`src/rtl/mem_port_arbiter_pkg.sv`:
```
// mem_arb_pkg: shared definitions for the unified-memory port arbiter.
//   owner_e   : tag of the read source whose data returns next cycle
//   byte2word : byte address -> word address (drops the two byte-lane bits)
package mem_arb_pkg;

    typedef enum logic [1:0] {
        OWN_NONE  = 2'd0,
        OWN_IF    = 2'd1,
        OWN_DM_RD = 2'd2,
        OWN_DBG   = 2'd3
    } owner_e;

    function automatic logic [29:0] byte2word(input logic [31:0] byte_addr);
        return byte_addr[31:2];
    endfunction

endpackage

```
`src/rtl/mem_port_arbiter_if.sv`:
```
// mem_port_arbiter_if: all requester, debug and memory-macro signals of the
// arbiter.
//   slave  : arbiter side (requests and mem_rdata in; grants, returns, mem_* out)
//   master : environment side (pipeline, display, memory macro)
interface mem_port_arbiter_if #(
    parameter int unsigned AW = 10
);
    logic          if_req;
    logic [31:0]   if_addr;
    logic          if_gnt;
    logic          if_rvalid;
    logic [31:0]   if_rdata;
    logic          dm_req;
    logic          dm_we;
    logic [31:0]   dm_addr;
    logic [31:0]   dm_wdata;
    logic          dm_gnt;
    logic          dm_rvalid;
    logic [31:0]   dm_rdata;
    logic [7:0]    addr_sel;
    logic [31:0]   dbg_data;
    logic          dbg_fresh;
    logic          stall_if;
    logic          mem_en;
    logic          mem_we;
    logic [AW-1:0] mem_addr;
    logic [31:0]   mem_wdata;
    logic [31:0]   mem_rdata;

    modport slave (
        input  if_req, if_addr, dm_req, dm_we, dm_addr, dm_wdata, addr_sel, mem_rdata,
        output if_gnt, if_rvalid, if_rdata, dm_gnt, dm_rvalid, dm_rdata,
               dbg_data, dbg_fresh, stall_if, mem_en, mem_we, mem_addr, mem_wdata
    );

    modport master (
        output if_req, if_addr, dm_req, dm_we, dm_addr, dm_wdata, addr_sel, mem_rdata,
        input  if_gnt, if_rvalid, if_rdata, dm_gnt, dm_rvalid, dm_rdata,
               dbg_data, dbg_fresh, stall_if, mem_en, mem_we, mem_addr, mem_wdata
    );

endinterface

```
`src/rtl/mem_port_arbiter_dbg_refresh_timer.sv`:
```
// dbg_refresh_timer: decides when the display readout needs a fresh memory read.
//   clk, rst_n   : clock, async active-low reset
//   addr_sel     : debug word address; any change requests a read
//   dbg_gnt      : debug read granted this cycle
//   dbg_pending  : a debug read is outstanding
//   dbg_force    : outstanding read has waited DBG_MAX_WAIT cycles
module dbg_refresh_timer #(
    parameter int unsigned DBG_PERIOD   = 64,
    parameter int unsigned DBG_MAX_WAIT = 8
) (
    input  logic       clk,
    input  logic       rst_n,
    input  logic [7:0] addr_sel,
    input  logic       dbg_gnt,
    output logic       dbg_pending,
    output logic       dbg_force
);

    localparam int unsigned PW   = (DBG_PERIOD > 1) ? $clog2(DBG_PERIOD) : 1;
    localparam int unsigned AGEW = $clog2(DBG_MAX_WAIT + 1);
    localparam logic [PW-1:0]   PER_LAST = PW'(DBG_PERIOD - 1);
    localparam logic [AGEW-1:0] AGE_MAX  = AGEW'(DBG_MAX_WAIT);

    logic [PW-1:0]   r_period;
    logic [7:0]      r_sel;
    logic            r_pending;
    logic [AGEW-1:0] r_age;
    logic            w_period_hit;
    logic            w_sel_chg;

    assign w_period_hit = (r_period == PER_LAST);
    assign w_sel_chg    = (addr_sel != r_sel);

    always_ff @(posedge clk or negedge rst_n) begin
        if (!rst_n) begin
            r_period  <= '0;
            r_sel     <= '0;
            r_pending <= 1'b1;
            r_age     <= '0;
        end else begin
            r_period <= w_period_hit ? '0 : r_period + PW'(1);
            r_sel    <= addr_sel;
            // a new refresh reason arriving in the grant cycle wins over the clear
            r_pending <= w_period_hit | w_sel_chg | (r_pending & ~dbg_gnt);
            if (dbg_gnt)
                r_age <= '0;
            else if (r_pending && (r_age != AGE_MAX))
                r_age <= r_age + AGEW'(1);
        end
    end

    assign dbg_pending = r_pending;
    assign dbg_force   = r_pending && (r_age == AGE_MAX);

endmodule

```
`src/rtl/mem_port_arbiter.sv`:
```
// mem_port_arbiter: shares one single-port synchronous memory between data
// access, instruction fetch and the display debug readout.
//   clk, rst_n : clock, async active-low reset
//   bus        : mem_port_arbiter_if.slave (requests, grants, read returns,
//                debug readout, fetch stall, memory-macro port)
// Grants are combinational in the request cycle; read data returns the next
// cycle, steered by a registered owner tag.
module mem_port_arbiter
    import mem_arb_pkg::*;
#(
    parameter int unsigned AW           = 10,
    parameter int unsigned DBG_PERIOD   = 64,
    parameter int unsigned DBG_MAX_WAIT = 8
) (
    input  logic                clk,
    input  logic                rst_n,
    mem_port_arbiter_if.slave   bus
);

    logic        w_pending;
    logic        w_force;
    logic        w_dbg_gnt;
    logic        w_dm_gnt;
    logic        w_if_gnt;
    logic [29:0] w_if_word;
    logic [29:0] w_dm_word;
    logic        w_unused_addr_bits;
    owner_e      w_owner_nxt;
    owner_e      r_owner;
    logic [31:0] r_dbg_data;

    dbg_refresh_timer #(
        .DBG_PERIOD   (DBG_PERIOD),
        .DBG_MAX_WAIT (DBG_MAX_WAIT)
    ) u_dbg_refresh_timer (
        .clk         (clk),
        .rst_n       (rst_n),
        .addr_sel    (bus.addr_sel),
        .dbg_gnt     (w_dbg_gnt),
        .dbg_pending (w_pending),
        .dbg_force   (w_force)
    );

    assign w_if_word          = byte2word(bus.if_addr);
    assign w_dm_word          = byte2word(bus.dm_addr);
    assign w_unused_addr_bits = ^{w_if_word[29:AW], w_dm_word[29:AW]};

    // Priority: forced debug > data > fetch > debug. Grants are held off
    // while in reset so every output reads 0.
    assign w_dbg_gnt = rst_n & (w_force | (w_pending & ~bus.dm_req & ~bus.if_req));
    assign w_dm_gnt  = rst_n & ~w_force & bus.dm_req;
    assign w_if_gnt  = rst_n & ~w_force & ~bus.dm_req & bus.if_req;

    always_comb begin
        bus.mem_en    = 1'b0;
        bus.mem_we    = 1'b0;
        bus.mem_addr  = '0;
        bus.mem_wdata = '0;
        w_owner_nxt   = OWN_NONE;
        if (w_dbg_gnt) begin
            bus.mem_en   = 1'b1;
            bus.mem_addr = AW'(bus.addr_sel);
            w_owner_nxt  = OWN_DBG;
        end else if (w_dm_gnt) begin
            bus.mem_en    = 1'b1;
            bus.mem_we    = bus.dm_we;
            bus.mem_addr  = w_dm_word[AW-1:0];
            bus.mem_wdata = bus.dm_wdata;
            w_owner_nxt   = bus.dm_we ? OWN_NONE : OWN_DM_RD;
        end else if (w_if_gnt) begin
            bus.mem_en   = 1'b1;
            bus.mem_addr = w_if_word[AW-1:0];
            w_owner_nxt  = OWN_IF;
        end
    end

    always_ff @(posedge clk or negedge rst_n) begin
        if (!rst_n) begin
            r_owner    <= OWN_NONE;
            r_dbg_data <= '0;
        end else begin
            r_owner <= w_owner_nxt;
            if (r_owner == OWN_DBG)
                r_dbg_data <= bus.mem_rdata;
        end
    end

    assign bus.if_gnt    = w_if_gnt;
    assign bus.dm_gnt    = w_dm_gnt;
    assign bus.stall_if  = bus.if_req & ~w_if_gnt & rst_n;
    assign bus.if_rvalid = (r_owner == OWN_IF);
    assign bus.dm_rvalid = (r_owner == OWN_DM_RD);
    assign bus.dbg_fresh = (r_owner == OWN_DBG);
    assign bus.if_rdata  = bus.mem_rdata;
    assign bus.dm_rdata  = bus.mem_rdata;
    // new debug value is visible in its fresh cycle, then held in r_dbg_data
    assign bus.dbg_data  = bus.dbg_fresh ? bus.mem_rdata : r_dbg_data;

endmodule

```
`src/flat_wrapper.sv`:
```
// flat-port wrapper written by rule: the top's interface ports become plain ports
module mem_port_arbiter_flat import mem_arb_pkg::*;
#(
    parameter int unsigned AW           = 10,
    parameter int unsigned DBG_PERIOD   = 64,
    parameter int unsigned DBG_MAX_WAIT = 8
)
  (clk, rst_n, bus_if_req, bus_if_addr, bus_dm_req, bus_dm_we, bus_dm_addr, bus_dm_wdata, bus_addr_sel, bus_mem_rdata, bus_if_gnt, bus_if_rvalid, bus_if_rdata, bus_dm_gnt, bus_dm_rvalid, bus_dm_rdata, bus_dbg_data, bus_dbg_fresh, bus_stall_if, bus_mem_en, bus_mem_we, bus_mem_addr, bus_mem_wdata);
  mem_port_arbiter_if #(.AW(AW)) bus_i ();
  input  logic clk;
  input  logic rst_n;
  input wire logic [$bits(bus_i.if_req)-1:0] bus_if_req;
  input wire logic [$bits(bus_i.if_addr)-1:0] bus_if_addr;
  input wire logic [$bits(bus_i.dm_req)-1:0] bus_dm_req;
  input wire logic [$bits(bus_i.dm_we)-1:0] bus_dm_we;
  input wire logic [$bits(bus_i.dm_addr)-1:0] bus_dm_addr;
  input wire logic [$bits(bus_i.dm_wdata)-1:0] bus_dm_wdata;
  input wire logic [$bits(bus_i.addr_sel)-1:0] bus_addr_sel;
  input wire logic [$bits(bus_i.mem_rdata)-1:0] bus_mem_rdata;
  output wire logic [$bits(bus_i.if_gnt)-1:0] bus_if_gnt;
  output wire logic [$bits(bus_i.if_rvalid)-1:0] bus_if_rvalid;
  output wire logic [$bits(bus_i.if_rdata)-1:0] bus_if_rdata;
  output wire logic [$bits(bus_i.dm_gnt)-1:0] bus_dm_gnt;
  output wire logic [$bits(bus_i.dm_rvalid)-1:0] bus_dm_rvalid;
  output wire logic [$bits(bus_i.dm_rdata)-1:0] bus_dm_rdata;
  output wire logic [$bits(bus_i.dbg_data)-1:0] bus_dbg_data;
  output wire logic [$bits(bus_i.dbg_fresh)-1:0] bus_dbg_fresh;
  output wire logic [$bits(bus_i.stall_if)-1:0] bus_stall_if;
  output wire logic [$bits(bus_i.mem_en)-1:0] bus_mem_en;
  output wire logic [$bits(bus_i.mem_we)-1:0] bus_mem_we;
  output wire logic [$bits(bus_i.mem_addr)-1:0] bus_mem_addr;
  output wire logic [$bits(bus_i.mem_wdata)-1:0] bus_mem_wdata;
  assign bus_i.if_req = bus_if_req;
  assign bus_i.if_addr = bus_if_addr;
  assign bus_i.dm_req = bus_dm_req;
  assign bus_i.dm_we = bus_dm_we;
  assign bus_i.dm_addr = bus_dm_addr;
  assign bus_i.dm_wdata = bus_dm_wdata;
  assign bus_i.addr_sel = bus_addr_sel;
  assign bus_i.mem_rdata = bus_mem_rdata;
  assign bus_if_gnt = bus_i.if_gnt;
  assign bus_if_rvalid = bus_i.if_rvalid;
  assign bus_if_rdata = bus_i.if_rdata;
  assign bus_dm_gnt = bus_i.dm_gnt;
  assign bus_dm_rvalid = bus_i.dm_rvalid;
  assign bus_dm_rdata = bus_i.dm_rdata;
  assign bus_dbg_data = bus_i.dbg_data;
  assign bus_dbg_fresh = bus_i.dbg_fresh;
  assign bus_stall_if = bus_i.stall_if;
  assign bus_mem_en = bus_i.mem_en;
  assign bus_mem_we = bus_i.mem_we;
  assign bus_mem_addr = bus_i.mem_addr;
  assign bus_mem_wdata = bus_i.mem_wdata;
  mem_port_arbiter #(.AW(AW), .DBG_PERIOD(DBG_PERIOD), .DBG_MAX_WAIT(DBG_MAX_WAIT)) u_core (.clk(clk), .rst_n(rst_n), .bus(bus_i));
endmodule
```
`config.mk`:
```
export PLATFORM = asap7
export DESIGN_NAME = mem_port_arbiter_flat
export DESIGN_NICKNAME = d
export VERILOG_FILES = /design/src/rtl/mem_port_arbiter_pkg.sv /design/src/rtl/mem_port_arbiter_if.sv /design/src/rtl/mem_port_arbiter_dbg_refresh_timer.sv /design/src/rtl/mem_port_arbiter.sv /design/src/flat_wrapper.sv
export SDC_FILE = /design/constraint.sdc
export NUM_CORES = 1
export LEC_CHECK = 0
export BUFFER_PORTS_ARGS = -buffer_cell BUFx2_ASAP7_75t_R
export CORE_UTILIZATION = 42
export CORNER = BC
export DETAILED_ROUTE_END_ITERATION = 10
export MAX_ROUTING_LAYER = M5
export PLACE_DENSITY = 0.83
export SYNTH_ARGS = -nofsm -noshare
export SYNTH_HDL_FRONTEND = slang
export SYNTH_SLANG_ARGS = --single-unit
export TNS_END_PERCENT = 30
```
`constraint.sdc`:
```
# times in ps, capacitances in fF
create_clock -name clk -period 176 [get_ports clk]
set_input_delay 8.8 -clock clk [delete_from_list [all_inputs] [get_ports clk]]
set_output_delay 8.8 -clock clk [all_outputs]
set_load 2 [all_outputs]
```
# == Word level (Yosys, flattened, before mapping) ==
# Index checks and enable logic that the tools add are counted.
# totals
input_bits,141
wordCells,54
register_bits,53
# classes
n_eq_ne,7
bitwise,18
reduce_logical,3
addsub,2
n_mux,18
# ops
operator,count
$mux 32,3
$mux 10,3
$and 1x1->1,10
$mux 4,2
$ne 8x8->1,1
$add 6x1->6 const B,1
$eq 6x6->1 const B,1
$mux 1,6
$mux 2,3
$mux 6,1
$not 1->1,5
$add 4x1->4 const B,1
$eq 2x2->1 const B,2
$eq 4x4->1 const B,1
$ne 4x4->1 const B,1
$or 1x1->1,3
$eq 2x1->1 const B,1
$logic_and 1x1->1,2
$reduce_bool 2->1,1

# == Longest topological paths before layout ==
# Gate-level depths: netlist of run 1.
# depth
word_depth,9
mapped_depth,7
mapped_depth_nobuf,4

# == Hierarchy ==
# Synthesis of run 1 repeated with hierarchy kept, for this count alone.
# hier_totals
hier_cells,315
area_unflattened_um2,44.396
# by_module_without_submodules
mod,cells_per_inst,instances,area_per_inst_um2,seq_area_each_um2
mem_port_arbiter,257,1,32.688,12.889
dbg_refresh_timer,58,1,11.708,7.203

# == Worst setup path before layout of run 1 ==
# OpenSTA, ideal clock, no wires.
# synth_timing
path_type,register to output
startpoint,reg u_core.u_dbg_refresh_timer.r_age[1]
endpoint,out bus_mem_addr[8]
path_stages_with_launch,7
slack_ps,5.9
required_ps,167.2
path_buffers,2
arrival_ps,161.3
path_cell_list,DFFASRHQNx1 NAND2x1 OR4x1 BUFx6f AND4x2 BUFx6f AO32x1
# synth_via
elab_chain_len,9
word_cells_on_any_way,12
cone_classes,1 x eq/ne; 3 x mux; 7 x bitwise; 1 x reduce/logical
# synth_lines
element,line,source
start: declaration,mem_port_arbiter_dbg_refresh_timer.sv:27,logic [AGEW-1:0] r_age;
start signal: assignment,mem_port_arbiter_dbg_refresh_timer.sv:48,r_age <= r_age + AGEW'(1);
$eq 4x4->1,mem_port_arbiter_dbg_refresh_timer.sv:53,assign dbg_force = r_pending && (r_age == AGE_MAX);
$logic_and 1x1->1,mem_port_arbiter_dbg_refresh_timer.sv:53,
$not 1->1,mem_port_arbiter.sv:52,assign w_if_gnt = rst_n & ~w_force & ~bus.dm_req & bus.if_req;
$and 1x1->1 (3 in series),mem_port_arbiter.sv:52,
net bus_if_gnt,flat_wrapper.sv:20,output wire logic [$bits(bus_i.if_gnt)-1:0] bus_if_gnt;
$mux 10,mem_port_arbiter.sv:70,end else if (w_if_gnt) begin
$mux 10,mem_port_arbiter.sv:64,end else if (w_dm_gnt) begin
$mux 10,mem_port_arbiter.sv:60,if (w_dbg_gnt) begin
end: declaration,flat_wrapper.sv:31,output wire logic [$bits(bus_i.mem_addr)-1:0] bus_mem_addr;
# The timed path passes the listed nets, and every way through them passes these cells.

# == Worst setup path in the final report of run 1 ==
# layout_timing
startpoint,reg u_core.u_dbg_refresh_timer.r_age[1]
endpoint,out bus_mem_addr[4]
# layout_via
elab_chain_len,9
word_cells_on_any_way,12
cone_classes,1 x eq/ne; 3 x mux; 7 x bitwise; 1 x reduce/logical
# layout_lines
element,line
$eq 4x4->1 *,mem_port_arbiter_dbg_refresh_timer.sv:53
$logic_and 1x1->1 *,mem_port_arbiter_dbg_refresh_timer.sv:53
$not 1->1,"mem_port_arbiter.sv:51, mem_port_arbiter.sv:52"
$and 1x1->1,"mem_port_arbiter.sv:51, mem_port_arbiter.sv:52"
$and 1x1->1 (2 in series),mem_port_arbiter.sv:52
$mux 10,mem_port_arbiter.sv:70
$mux 10,mem_port_arbiter.sv:64
$mux 10 *,mem_port_arbiter.sv:60
# Every way passes the cells marked *; elsewhere a longest branch is shown, timed or not.

==> results.cfg, run 1 <==
[place]
globalplace.congestion = 0.633
io_buffers = 242
placed_cell_area_um2 = 64.2
dp_hpwl_um = 1070

[cts]
cts_tree = done
cts-root-buf = BUFx2
clockBufferDepth = 2
clk_latency_ps = 42
h-tree-depth = 2
cts.clk_slew.worst_paths_ps = 33
numCtsBuffers = 5
cts_num_sinks = 53

[floorplan]
die_h_um = 12.5
die-area_um2 = 157
io_pins = 287
core_um2 = 107
fp.dieW_um = 12.5
placementRows = 38
floorplan.initialDensity_pct = 43.2

[synthesis]
synthSimpleGateAreaFrac_pct = 21.0
synth.top_cells.by_area = DFFASRHQNx1 43%, BUFx2 12%, NAND2x1 8.1%
synthCells = 351
synth_fa_ha_area_share_pct = 0
synth.distinct_cells = 25
synth_xor_area_share_pct = 4.49
synth_seq_area_share_pct = 43.2
synth_compound_gate_area_share_pct = 15.0
netlist_area_um2 = 46.5
yosysWarnings = 1
avgSynthCellArea_um2 = 0.132
synth_comb_area_leader = simple AND/OR/NAND/NOR gates
ys_ff_latch = 53
synth_top_area_share_pct = 43.2
yosysTopAreaCell = DFFASRHQNx1

[setup_path]
endpoint_kind = output pin
worst_setup_path_start_kind = flip-flop
crit_required_ps = 167
crit_start = u_core.u_dbg_refresh_timer.r_age[1]$_DFFE_PN0P_
r2r_start = u_core.u_dbg_refresh_timer.r_age[1]$_DFFE_PN0P_
r2r_cells = 7
path_cells = BUFx6f, AND5x2, BUFx3, OA211x2, AOI21x1, BUFx3
crit_arrival_ps = 209
cp_num_cells = 6
critPathBufInv = 3
critical-path-slowest-cell = DFFASRHQNx1
critPathMaxStageDelay_ps = 52
critPathMaxFanout = 5
path_class = flip-flop to output pin
path_delay_family = flip-flops
crit_top_cell = BUFx3

[layout]
final_nets = 842
ff_latch_area_um2 = 20.1
fin_area_um2 = 74.6
drive_above_1_share_pct = 64.8
multi_input_area_um2 = 18.9
diodes = 0
mostFrequentLayoutCell = BUFx2
syn2layout_area_growth_pct = 60.5
layout_common_cells = 323 x BUFx2, 53 x DFFASRHQNx1, 53 x TIEHIx1, 46 x BUFx3, 43 x NAND2x1
nFillCells = 501

[sta]
hold_viol_final = 0
fin_ws_ps = -41.9
layout_min_cycle_time_ps = 218
period_share_pct = 124
slew_headroom_pct = 76.0
final_max_slew_viol_count = 0
clock_skew_ps = 3.78
rsz0062_at_grt = true
setup_viol = 84
worst_pin_slew_ps = 76.7
max_freq_ghz = 4.59

[power]
power_leakage_nw = 43.9
switching_share_pct = 34.6
ir_drop_uv = 14100
combPwrFrac_pct = 54.0
seq_power_share_pct = 35.1
switchingPower_mw = 0.740
p_total_mw = 2.14
power_frac_clock_pct = 10.9
power_density_nw_per_um2 = 28700
internal_power_mw = 1.40

[route]
drt_iter0_drc = 64
wl_um = 1510
wl_m4_um = 223
drt-vias-per-instance = 6.01
wl_per_cell_um = 1.93
drt-m2-wl_um = 455
dr_total_vias = 4677
drc_errors = 0
wl_m3_um = 696
ant_nets = 0
dr.pass1.iters = 4

[global_route]
grt_pass1_wl_um = 2230
grt_pass1_vias = 4561
overflow = 0
grt_usage_pct = 14.6
grt_max_degree = 33

[run]
maxCapViolCount = 0

[worst_hold_path]
min_path_type = input port to flip-flop
hold_depth = 4
min_from = bus_addr_sel[5]

[outcome]
violations = setup timing
status = finished with violations
sequential cells by signal, indices dropped and copies added (netlist names):
register and flops:
u_core.u_dbg_refresh_timer.r_sel 8, u_core.u_dbg_refresh_timer.dbg_pending 1, u_core.u_dbg_refresh_timer.r_age 4, u_core.r_owner 2, u_core.u_dbg_refresh_timer.r_period 6, u_core.r_dbg_data 32
stage by stage:
step	util (%)	hold WS, ps	setup slack, ps	TNS (ps)	instances
finish	69.4	2.38	-41.9	-2097	778
global route	69.4	0.427	-47.6	-2619	778
CTS	68.5	0.0823	-39.6	-1979	767
detailed placement	59.7	13.1	8.30	0	655
global placement	59.7	12.8	9.62	0	655
floorplan	-	-17.0	5.88	0	403
cells in the mapped netlist:
library cell and instances:
DFFASRHQNx1 53, AND2x2 6, XOR2x2 3, NOR2x1 3
OR2x2 4, NAND2x1 43, INVx1 25, AND3x1 36
OR5x1 1, BUFx3 3, AO21x1 10, OAI21x1 3
AND4x2 1, BUFx6f 3, AOI21x1 8, OA211x2 9
OR3x1 11, XNOR2x2 10, OR4x1 2, AO221x1 1
OA21x2 33, TIEHIx1 1, BUFx2 79, AO32x1 2
AND5x2 1
worst register-to-register path, stage by stage, from the launching register on:
cell and delay (ps):
DFFASRHQNx1 52, BUFx6f 16, AND5x2 36, BUFx6f 17
OA21x2 17, BUFx3 13, BUFx3 12, AO21x1 11
path summary, 6_finish.rpt:
path / end / slack (ps)
setup / recovery: bus_mem_addr[4] / -42
hold / removal: u_core.u_dbg_refresh_timer.r_sel[5]$_DFF_PN0_ / 2
setup reg to reg: u_core.r_owner[1]$_DFF_PN0_ / -11
hold reg to reg: u_core.u_dbg_refresh_timer.r_period[0]$_DFF_PN0_ / 41
max in group asynchronous: u_core.r_dbg_data[27]$_DFF_PN0_ / 90
min in group asynchronous: u_core.u_dbg_refresh_timer.r_age[2]$_DFFE_PN0P_ / 12
area by class of cell:
type,instances,share of cell area [%]
clock inverters,1,0.137
flip-flops and latches,53,26.9
multi-input cells,187,25.3
inverters,25,1.51
repair buffers,376,39.1
well taps,76,2.97
clock buffers,7,0.899
tie cells,53,3.11
logic make-up (layout without fill, tap and decap cells):
| logic type | after synthesis | after routing |
|---|---|---|
| buffers and inverters | 110 | 409 |
| AND/OR/NAND/NOR | 108 | 108 |
| AO/OA/AOI/OAI | 66 | 66 |
| flip-flops | 53 | 53 |
| XOR/XNOR | 13 | 13 |
| other | 1 | 53 |
per-layer routing:
metal,vias to the layer above,part of all wire (%),GRT usage [%]
M7,-,0,-
M6,0,0,-
M5,0,8.6,5.12
M4,129,15,4.51
M3,458,46,23.0
M2,2362,30,22.2
M1,1728,-,-
power by group through the flow:
stage / clock (mW) / combinational, mW / sequential (mW)
after floorplan: 0 / 0.661 / 0.768
after global placement: 0 / 1.01 / 0.760
after global routing: 0.249 / 1.20 / 0.758
after CTS: 0.237 / 1.12 / 0.750
after detailed placement: 0 / 1.02 / 0.764
final: 0.232 / 1.15 / 0.751
what timing repair did:
| action | CTS | global route |
|---|---|---|
| hold buffers | 95 | 3 |
| setup buffers | 3 | 7 |
| gates cloned | 6 | 1 |
| endpoints found under the hold margin | 62 | 3 |
| pin swaps | 11 | 3 |
| gates resized for setup | 43 | 3 |
| setup endpoints to repair | 80 | 80 |
Note: power is estimated with default switching activity, not from simulation.
==> run 2: changes to the inputs <==
Settings changed: ABC_AREA set to 1, CORE_UTILIZATION 42 to 43.
==> results.cfg, run 2 <==
[route]
drc_errors = 0
dr.pass1.iters = 4
wl_um = 1390
ant_nets = 0
wl_per_cell_um = 1.73
drt_iter0_drc = 47
dr_total_vias = 4450
drt-vias-per-instance = 5.56

[setup_path]
critPathBufInv = 2
critPathMaxStageDelay_ps = 56
endpoint_kind = output pin
path_delay_family = simple AND/OR/NAND/NOR gates
crit_top_cell = NAND2x2
worst_setup_path_start_kind = flip-flop
crit_required_ps = 167
crit_arrival_ps = 222
path_cells = BUFx3, NAND2x2, NOR2x1, OAI21x1, NOR2x2, NAND2x1, NAND2x2, BUFx2
path_class = flip-flop to output pin
critical-path-slowest-cell = DFFASRHQNx1
critPathMaxFanout = 5

[global_route]
m2_usage_pct = 21.1
grt_pass1_vias = 4365
grt_pass1_wl_um = 2160
m4_usage_pct = 4.37
grt_usage_pct = 13.5
grt-busiest-layer = M2
use_m3_pct = 21.0
grt_max_degree = 55
overflow = 0

[place]
io_buffers = 242
placed_cell_area_um2 = 66.5
dp_slack_ps = -6.76
dp_hpwl_um = 969
globalplace.congestion = 0.569

[sta]
whs_ps = 2.05
setup_viol = 84
layout_min_cycle_time_ps = 231
rsz0062_at_grt = true
slew_headroom_pct = 77.9
max_freq_ghz = 4.34
setup-tns-final_ps = -3124
final_max_slew_viol_count = 0
period_share_pct = 131
worst_pin_slew_ps = 70.6
fin_ws_ps = -54.6
hold_viol_final = 0
clock_skew_ps = 3.66

[worst_hold_path]
min_path_type = input port to flip-flop

[synthesis]
yosysWarnings = 1
yosysTopAreaCell = DFFASRHQNx1
avgSynthCellArea_um2 = 0.132
synth_seq_area_share_pct = 41.5
netlist_area_um2 = 48.4
synth_comb_area_leader = simple AND/OR/NAND/NOR gates
yosys-top-cells-count = 71 x BUFx2, 60 x NOR2x1, 53 x DFFASRHQNx1, 36 x AND2x2, 34 x AO21x1
synth.top_cells.by_area = DFFASRHQNx1 41%, NOR2x1 11%, BUFx2 11%
ys_ff_latch = 53
synthCells = 368
synth.distinct_cells = 24
async_flop_share_pct = 100
synth_top_area_share_pct = 41.5
synth_xor_area_share_pct = 4.64
synth_fa_ha_area_share_pct = 0
synth_flop_cell = DFFASRHQNx1
synth_most_common_cell = BUFx2
synthSimpleGateAreaFrac_pct = 30.1
synth_compound_gate_area_share_pct = 8.22

[cts]
cts_tree = done
cts-root-buf = BUFx2
cts.clk_slew.worst_paths_ps = 34
cts_num_sinks = 53
clk_latency_ps = 42
clockBufferDepth = 2
numCtsBuffers = 5
h-tree-depth = 2

[floorplan]
die_h_um = 12.6
io_pins = 287
placementRows = 39
die-area_um2 = 159
fp.dieW_um = 12.6
floorplan.initialDensity_pct = 43.4
core_um2 = 111

[power]
power_leakage_nw = 44.8
ir_drop_uv = 17000
power_density_nw_per_um2 = 27900

[run]
maxCapViolCount = 0

[layout]
nFillCells = 470
top_register = u_core.r_dbg_data
syn2layout_area_growth_pct = 60.7
final_nets = 862
drive_above_1_share_pct = 65.1
largestRegisters = u_core.r_dbg_data (32), u_core.u_dbg_refresh_timer.r_sel (8), u_core.u_dbg_refresh_timer.r_period (6)
largest_register_ffs = 32
mostFrequentLayoutCell = BUFx2
fin_area_um2 = 77.8
final_core_util_pct = 69.8
layout_common_cells = 293 x BUFx2, 68 x BUFx3, 55 x NOR2x1, 53 x DFFASRHQNx1, 53 x TIEHIx1
diodes = 0

[outcome]
status = finished with violations
violations = setup timing
-- run 2: cell count changes in the layout (fill, tap and decap cells not counted), moves of 11 or more --
cell,change
NOR2x1,+52
AND3x1,-33
OA21x2,-32
AND2x2,+30
BUFx2,-30
NAND2x1,-25
AO21x1,+24
BUFx3,+22
NOR2x2,+22
NAND2x2,+11
OR3x1,-11
-- run 2: kinds of logic (layout without fill, tap and decap cells) --
family	after synthesis	in the layout
buffers and inverters	109	410
xor gates and xnor gates	14	14
DFF	53	53
other	1	53
AOI/OAI and AO/OA	43	43
and+or+nand+nor	148	149
-- run 2: worst paths after layout --
path	start	to	slack [ps]	cells past startpoint
setup / recovery	u_core.u_dbg_refresh_timer.r_age[0]$_DFFE_PN0P_	bus_mem_addr[5]	-55	8
hold / removal	bus_addr_sel[1]	u_core.u_dbg_refresh_timer.r_sel[1]$_DFF_PN0_	2	4
setup reg to reg	u_core.u_dbg_refresh_timer.r_age[0]$_DFFE_PN0P_	u_core.u_dbg_refresh_timer.r_age[3]$_DFFE_PN0P_	-29	9
hold reg to reg	u_core.u_dbg_refresh_timer.r_period[0]$_DFF_PN0_	u_core.u_dbg_refresh_timer.r_period[0]$_DFF_PN0_	35	0
max in group asynchronous	rst_n	u_core.u_dbg_refresh_timer.dbg_pending$_DFF_PN1_	120	4
min in group asynchronous	rst_n	u_core.r_dbg_data[12]$_DFF_PN0_	12	4
-- run 2: cell type report --
class                      count  area (um2)  area share, %
timing repair inverter         1       0.146          0.187
clock inverter                 1       0.102          0.131
multi-input combinational    206        21.5           27.6
clock buffer                   7       0.773          0.993
timing repair buffer         370        29.1           37.4
tie                           53        2.32           2.98
sequential                    53        20.1           25.8
tap                           78        2.27           2.92
inverter                      31        1.55           1.99
-- run 2: tightest hold or removal path, delay by kind of cell --
kind     cells  cell delay [ps]
buf+inv      4               51
-- run 2: stage by stage --
| stage | total power, mW | std cells |
|---|---|---|
| floorplan | 1.42 | 420 |
| global placement | 1.76 | 679 |
| detailed placement | 1.77 | 679 |
| CTS | 2.13 | 790 |
| global route | 2.24 | 800 |
| finish | 2.17 | 800 |
-- run 2: metal layers --
metal	wire length (um)	vias to the layer above
M7	0	-
M6	0	0
M5	93	0
M4	170	131
M3	673	398
M2	448	2224
M1	-	1697
-- run 2: repair_timing --
item                                    4_1_cts  5_1_grt
hold buffers                                 94        5
endpoints found under the hold margin        96        5
pin swaps                                    13       12
setup buffers                                 6        5
gates cloned                                  3        0
endpoints found under the setup margin       84       84
resized for setup                            66       14
-- run 2: report_power, final --
| group | internal, mW | leakage [nW] | switching, mW |
|---|---|---|---|
| logic | 0.628 | 38.1 | 0.556 |
| registers | 0.649 | 6.09 | 0.0858 |
| clock network | 0.109 | 0.680 | 0.142 |
==> run 3: changes to the inputs <==
Settings changed: CORE_UTILIZATION 43 to 42, RECOVER_POWER set to 50, SYNTH_HIERARCHICAL set to 1, SYNTH_MINIMUM_KEEP_SIZE set to 0.
==> results.cfg, run 3 <==
[route]
drc_errors = 0
wl_um = 1390
dr.pass1.iters = 4
ant_nets = 0
drt_iter0_drc = 46
wl_per_cell_um = 1.77
drt-vias-per-instance = 5.59
dr_total_vias = 4375

[synthesis]
yosysTopAreaCell = DFFASRHQNx1
yosys-top-cells-count = 69 x BUFx2, 53 x DFFASRHQNx1, 46 x NOR2x1, 37 x AND2x2, 35 x AO21x1
ys_ff_latch = 53
synth_most_common_cell = BUFx2
synth_seq_area_share_pct = 43.3
yosysWarnings = 34
synth.distinct_cells = 26
synth_top_area_share_pct = 43.3
netlist_area_um2 = 46.4
synth.top_cells.by_area = DFFASRHQNx1 43%, BUFx2 11%, NOR2x1 8.7%
synthCells = 350
synth_flop_cell = DFFASRHQNx1
async_flop_share_pct = 100
avgSynthCellArea_um2 = 0.133

[cts]
cts_num_sinks = 53
h-tree-depth = 2
clk_latency_ps = 43
cts.clk_slew.worst_paths_ps = 34
clockBufferDepth = 2
cts-root-buf = BUFx2
cts_tree = done
numCtsBuffers = 5

[power]
internal_power_mw = 1.36
seq_power_share_pct = 34.7
switchingPower_mw = 0.749
switching_share_pct = 35.5
power_leakage_nw = 41.7
p_total_mw = 2.11
power_frac_clock_pct = 12.0
power_density_nw_per_um2 = 27900
ir_drop_uv = 12100
combPwrFrac_pct = 53.3

[global_route]
grt_pass1_vias = 4392
grt_max_degree = 52
grt_pass1_wl_um = 2070
grt_usage_pct = 13.7
overflow = 0

[run]
maxCapViolCount = 0

[layout]
layout_common_cells = 307 x BUFx2, 60 x BUFx3, 53 x DFFASRHQNx1, 53 x TIEHIx1, 42 x NOR2x1
largest_register_ffs = 32
largestRegisters = u_core/r_dbg_data (32), u_core/u_dbg_refresh_timer/r_sel (8), u_core/u_dbg_refresh_timer/r_period (6)
diodes = 0
drive_above_1_share_pct = 63.2
top_register = u_core/r_dbg_data
final_nets = 847
fin_area_um2 = 75.6
mostFrequentLayoutCell = BUFx2
syn2layout_area_growth_pct = 63.0

[sta]
fin_ws_ps = -73.1
rsz0062_at_grt = true
layout_min_cycle_time_ps = 249
max_freq_ghz = 4.02
setup_viol = 87
worst_pin_slew_ps = 127
slew_headroom_pct = 60.3
period_share_pct = 142
final_max_slew_viol_count = 0
clock_skew_ps = 4.32
whs_ps = 2.13
hold_viol_final = 0

[floorplan]
core_um2 = 107
io_pins = 287
floorplan.initialDensity_pct = 43.1
die_h_um = 12.5
placementRows = 38
die-area_um2 = 156
fp.dieW_um = 12.5

[place]
placed_cell_area_um2 = 65.1
dp_slack_ps = -24.3
dp_hpwl_um = 990
globalplace.congestion = 0.738
io_buffers = 242

[setup_path]
critPathMaxFanout = 5
crit_arrival_ps = 240
path_class = flip-flop to output pin
crit_required_ps = 167
worst_setup_path_start_kind = flip-flop
endpoint_kind = output pin

[outcome]
status = finished with violations
violations = setup timing

[worst_hold_path]
min_path_type = input port to flip-flop
==> run 3: cell families after synthesis <==
kind of cell,after synthesis,synth area share (%)
simple gates,132,27.5
buf+inv,103,15.2
flops,53,43.3
compound gates,52,11.0
xor+xnor,8,2.77
other cells,2,0.189
==> run 3: timing repair <==
| item | in CTS | in global routing |
|---|---|---|
| endpoints found under the hold margin | 44 | 9 |
| endpoints found under the setup margin | 86 | 87 |
| cloned | 1 | 1 |
| hold buffers | 97 | 9 |
| resized for setup | 54 | 12 |
| pin swaps | 10 | 2 |
| setup buffers | 3 | 1 |
==> run 3: layer usage <==
metal  wire, um  global-route usage, %  share of wire [%]  up-vias
M1            -                      -                  -     1680
M2          417                   19.7                 30     2214
M3          669                   22.0                 48      395
M4          214                   5.63                 15       86
M5           85                   4.12                6.1        0
M6            0                      -                  0        0
M7            0                      -                  0        -
==> run 3: critical path: stages, from the launching register on <==
cell and delay (ps):
DFFASRHQNx1 48, INVx1 11, OR4x1 32, NOR2x1 18, BUFx6f 17, INVx4 4, AOI21x1 15, BUFx6f 19
NAND2x1 8, NAND2x1 8, BUFx3 14
==> run 3: cell type report <==
type                       instances  area, um2
inverter                          25       1.15
timing repair buffer             376       29.2
clock inverter                     1      0.102
clock buffer                       7      0.773
sequential                        53       20.1
tap                               76       2.22
tie                               53       2.32
fill                             476       31.9
multi-input combinational        192       19.7
==> run 3: final timing paths <==
kind,cells past startpoint,slack (ps),startpoint,to
worst max-delay path,10,-73,u_core/u_dbg_refresh_timer/r_age[0]$_DFFE_PN0P_,bus_mem_addr[3]
worst min-delay path,4,2,bus_addr_sel[3],u_core/u_dbg_refresh_timer/r_sel[3]$_DFF_PN0_
worst max register to register,11,-40,u_core/u_dbg_refresh_timer/r_age[0]$_DFFE_PN0P_,u_core/u_dbg_refresh_timer/dbg_pending$_DFF_PN1_
worst min register to register,0,40,u_core/u_dbg_refresh_timer/r_period[0]$_DFF_PN0_,u_core/u_dbg_refresh_timer/r_period[0]$_DFF_PN0_
max in group asynchronous,4,86,rst_n,u_core/u_dbg_refresh_timer/dbg_pending$_DFF_PN1_
min in group asynchronous,4,4,rst_n,u_core/r_owner[0]$_DFF_PN0_
==> run 3: stage by stage <==
stage / cells / setup TNS, ps / util (%)
after global routing: 783 / -4854 / 70.3
final: 783 / -4088 / 70.3
after detailed placement: 663 / -772 / 60.6
after global placement: 663 / -570 / 60.6
after CTS: 772 / -4033 / 69.3
after floorplan: 401 / -521 / -
==> run 3: power groups by stage <==
| stage | combinational [mW] | clock [mW] | sequential [mW] |
|---|---|---|---|
| finish | 1.12 | 0.253 | 0.732 |
| detailed placement | 0.982 | 0 | 0.746 |
| global placement | 0.971 | 0 | 0.742 |
| floorplan | 0.618 | 0 | 0.747 |
| global route | 1.17 | 0.268 | 0.739 |
| CTS | 1.10 | 0.257 | 0.732 |
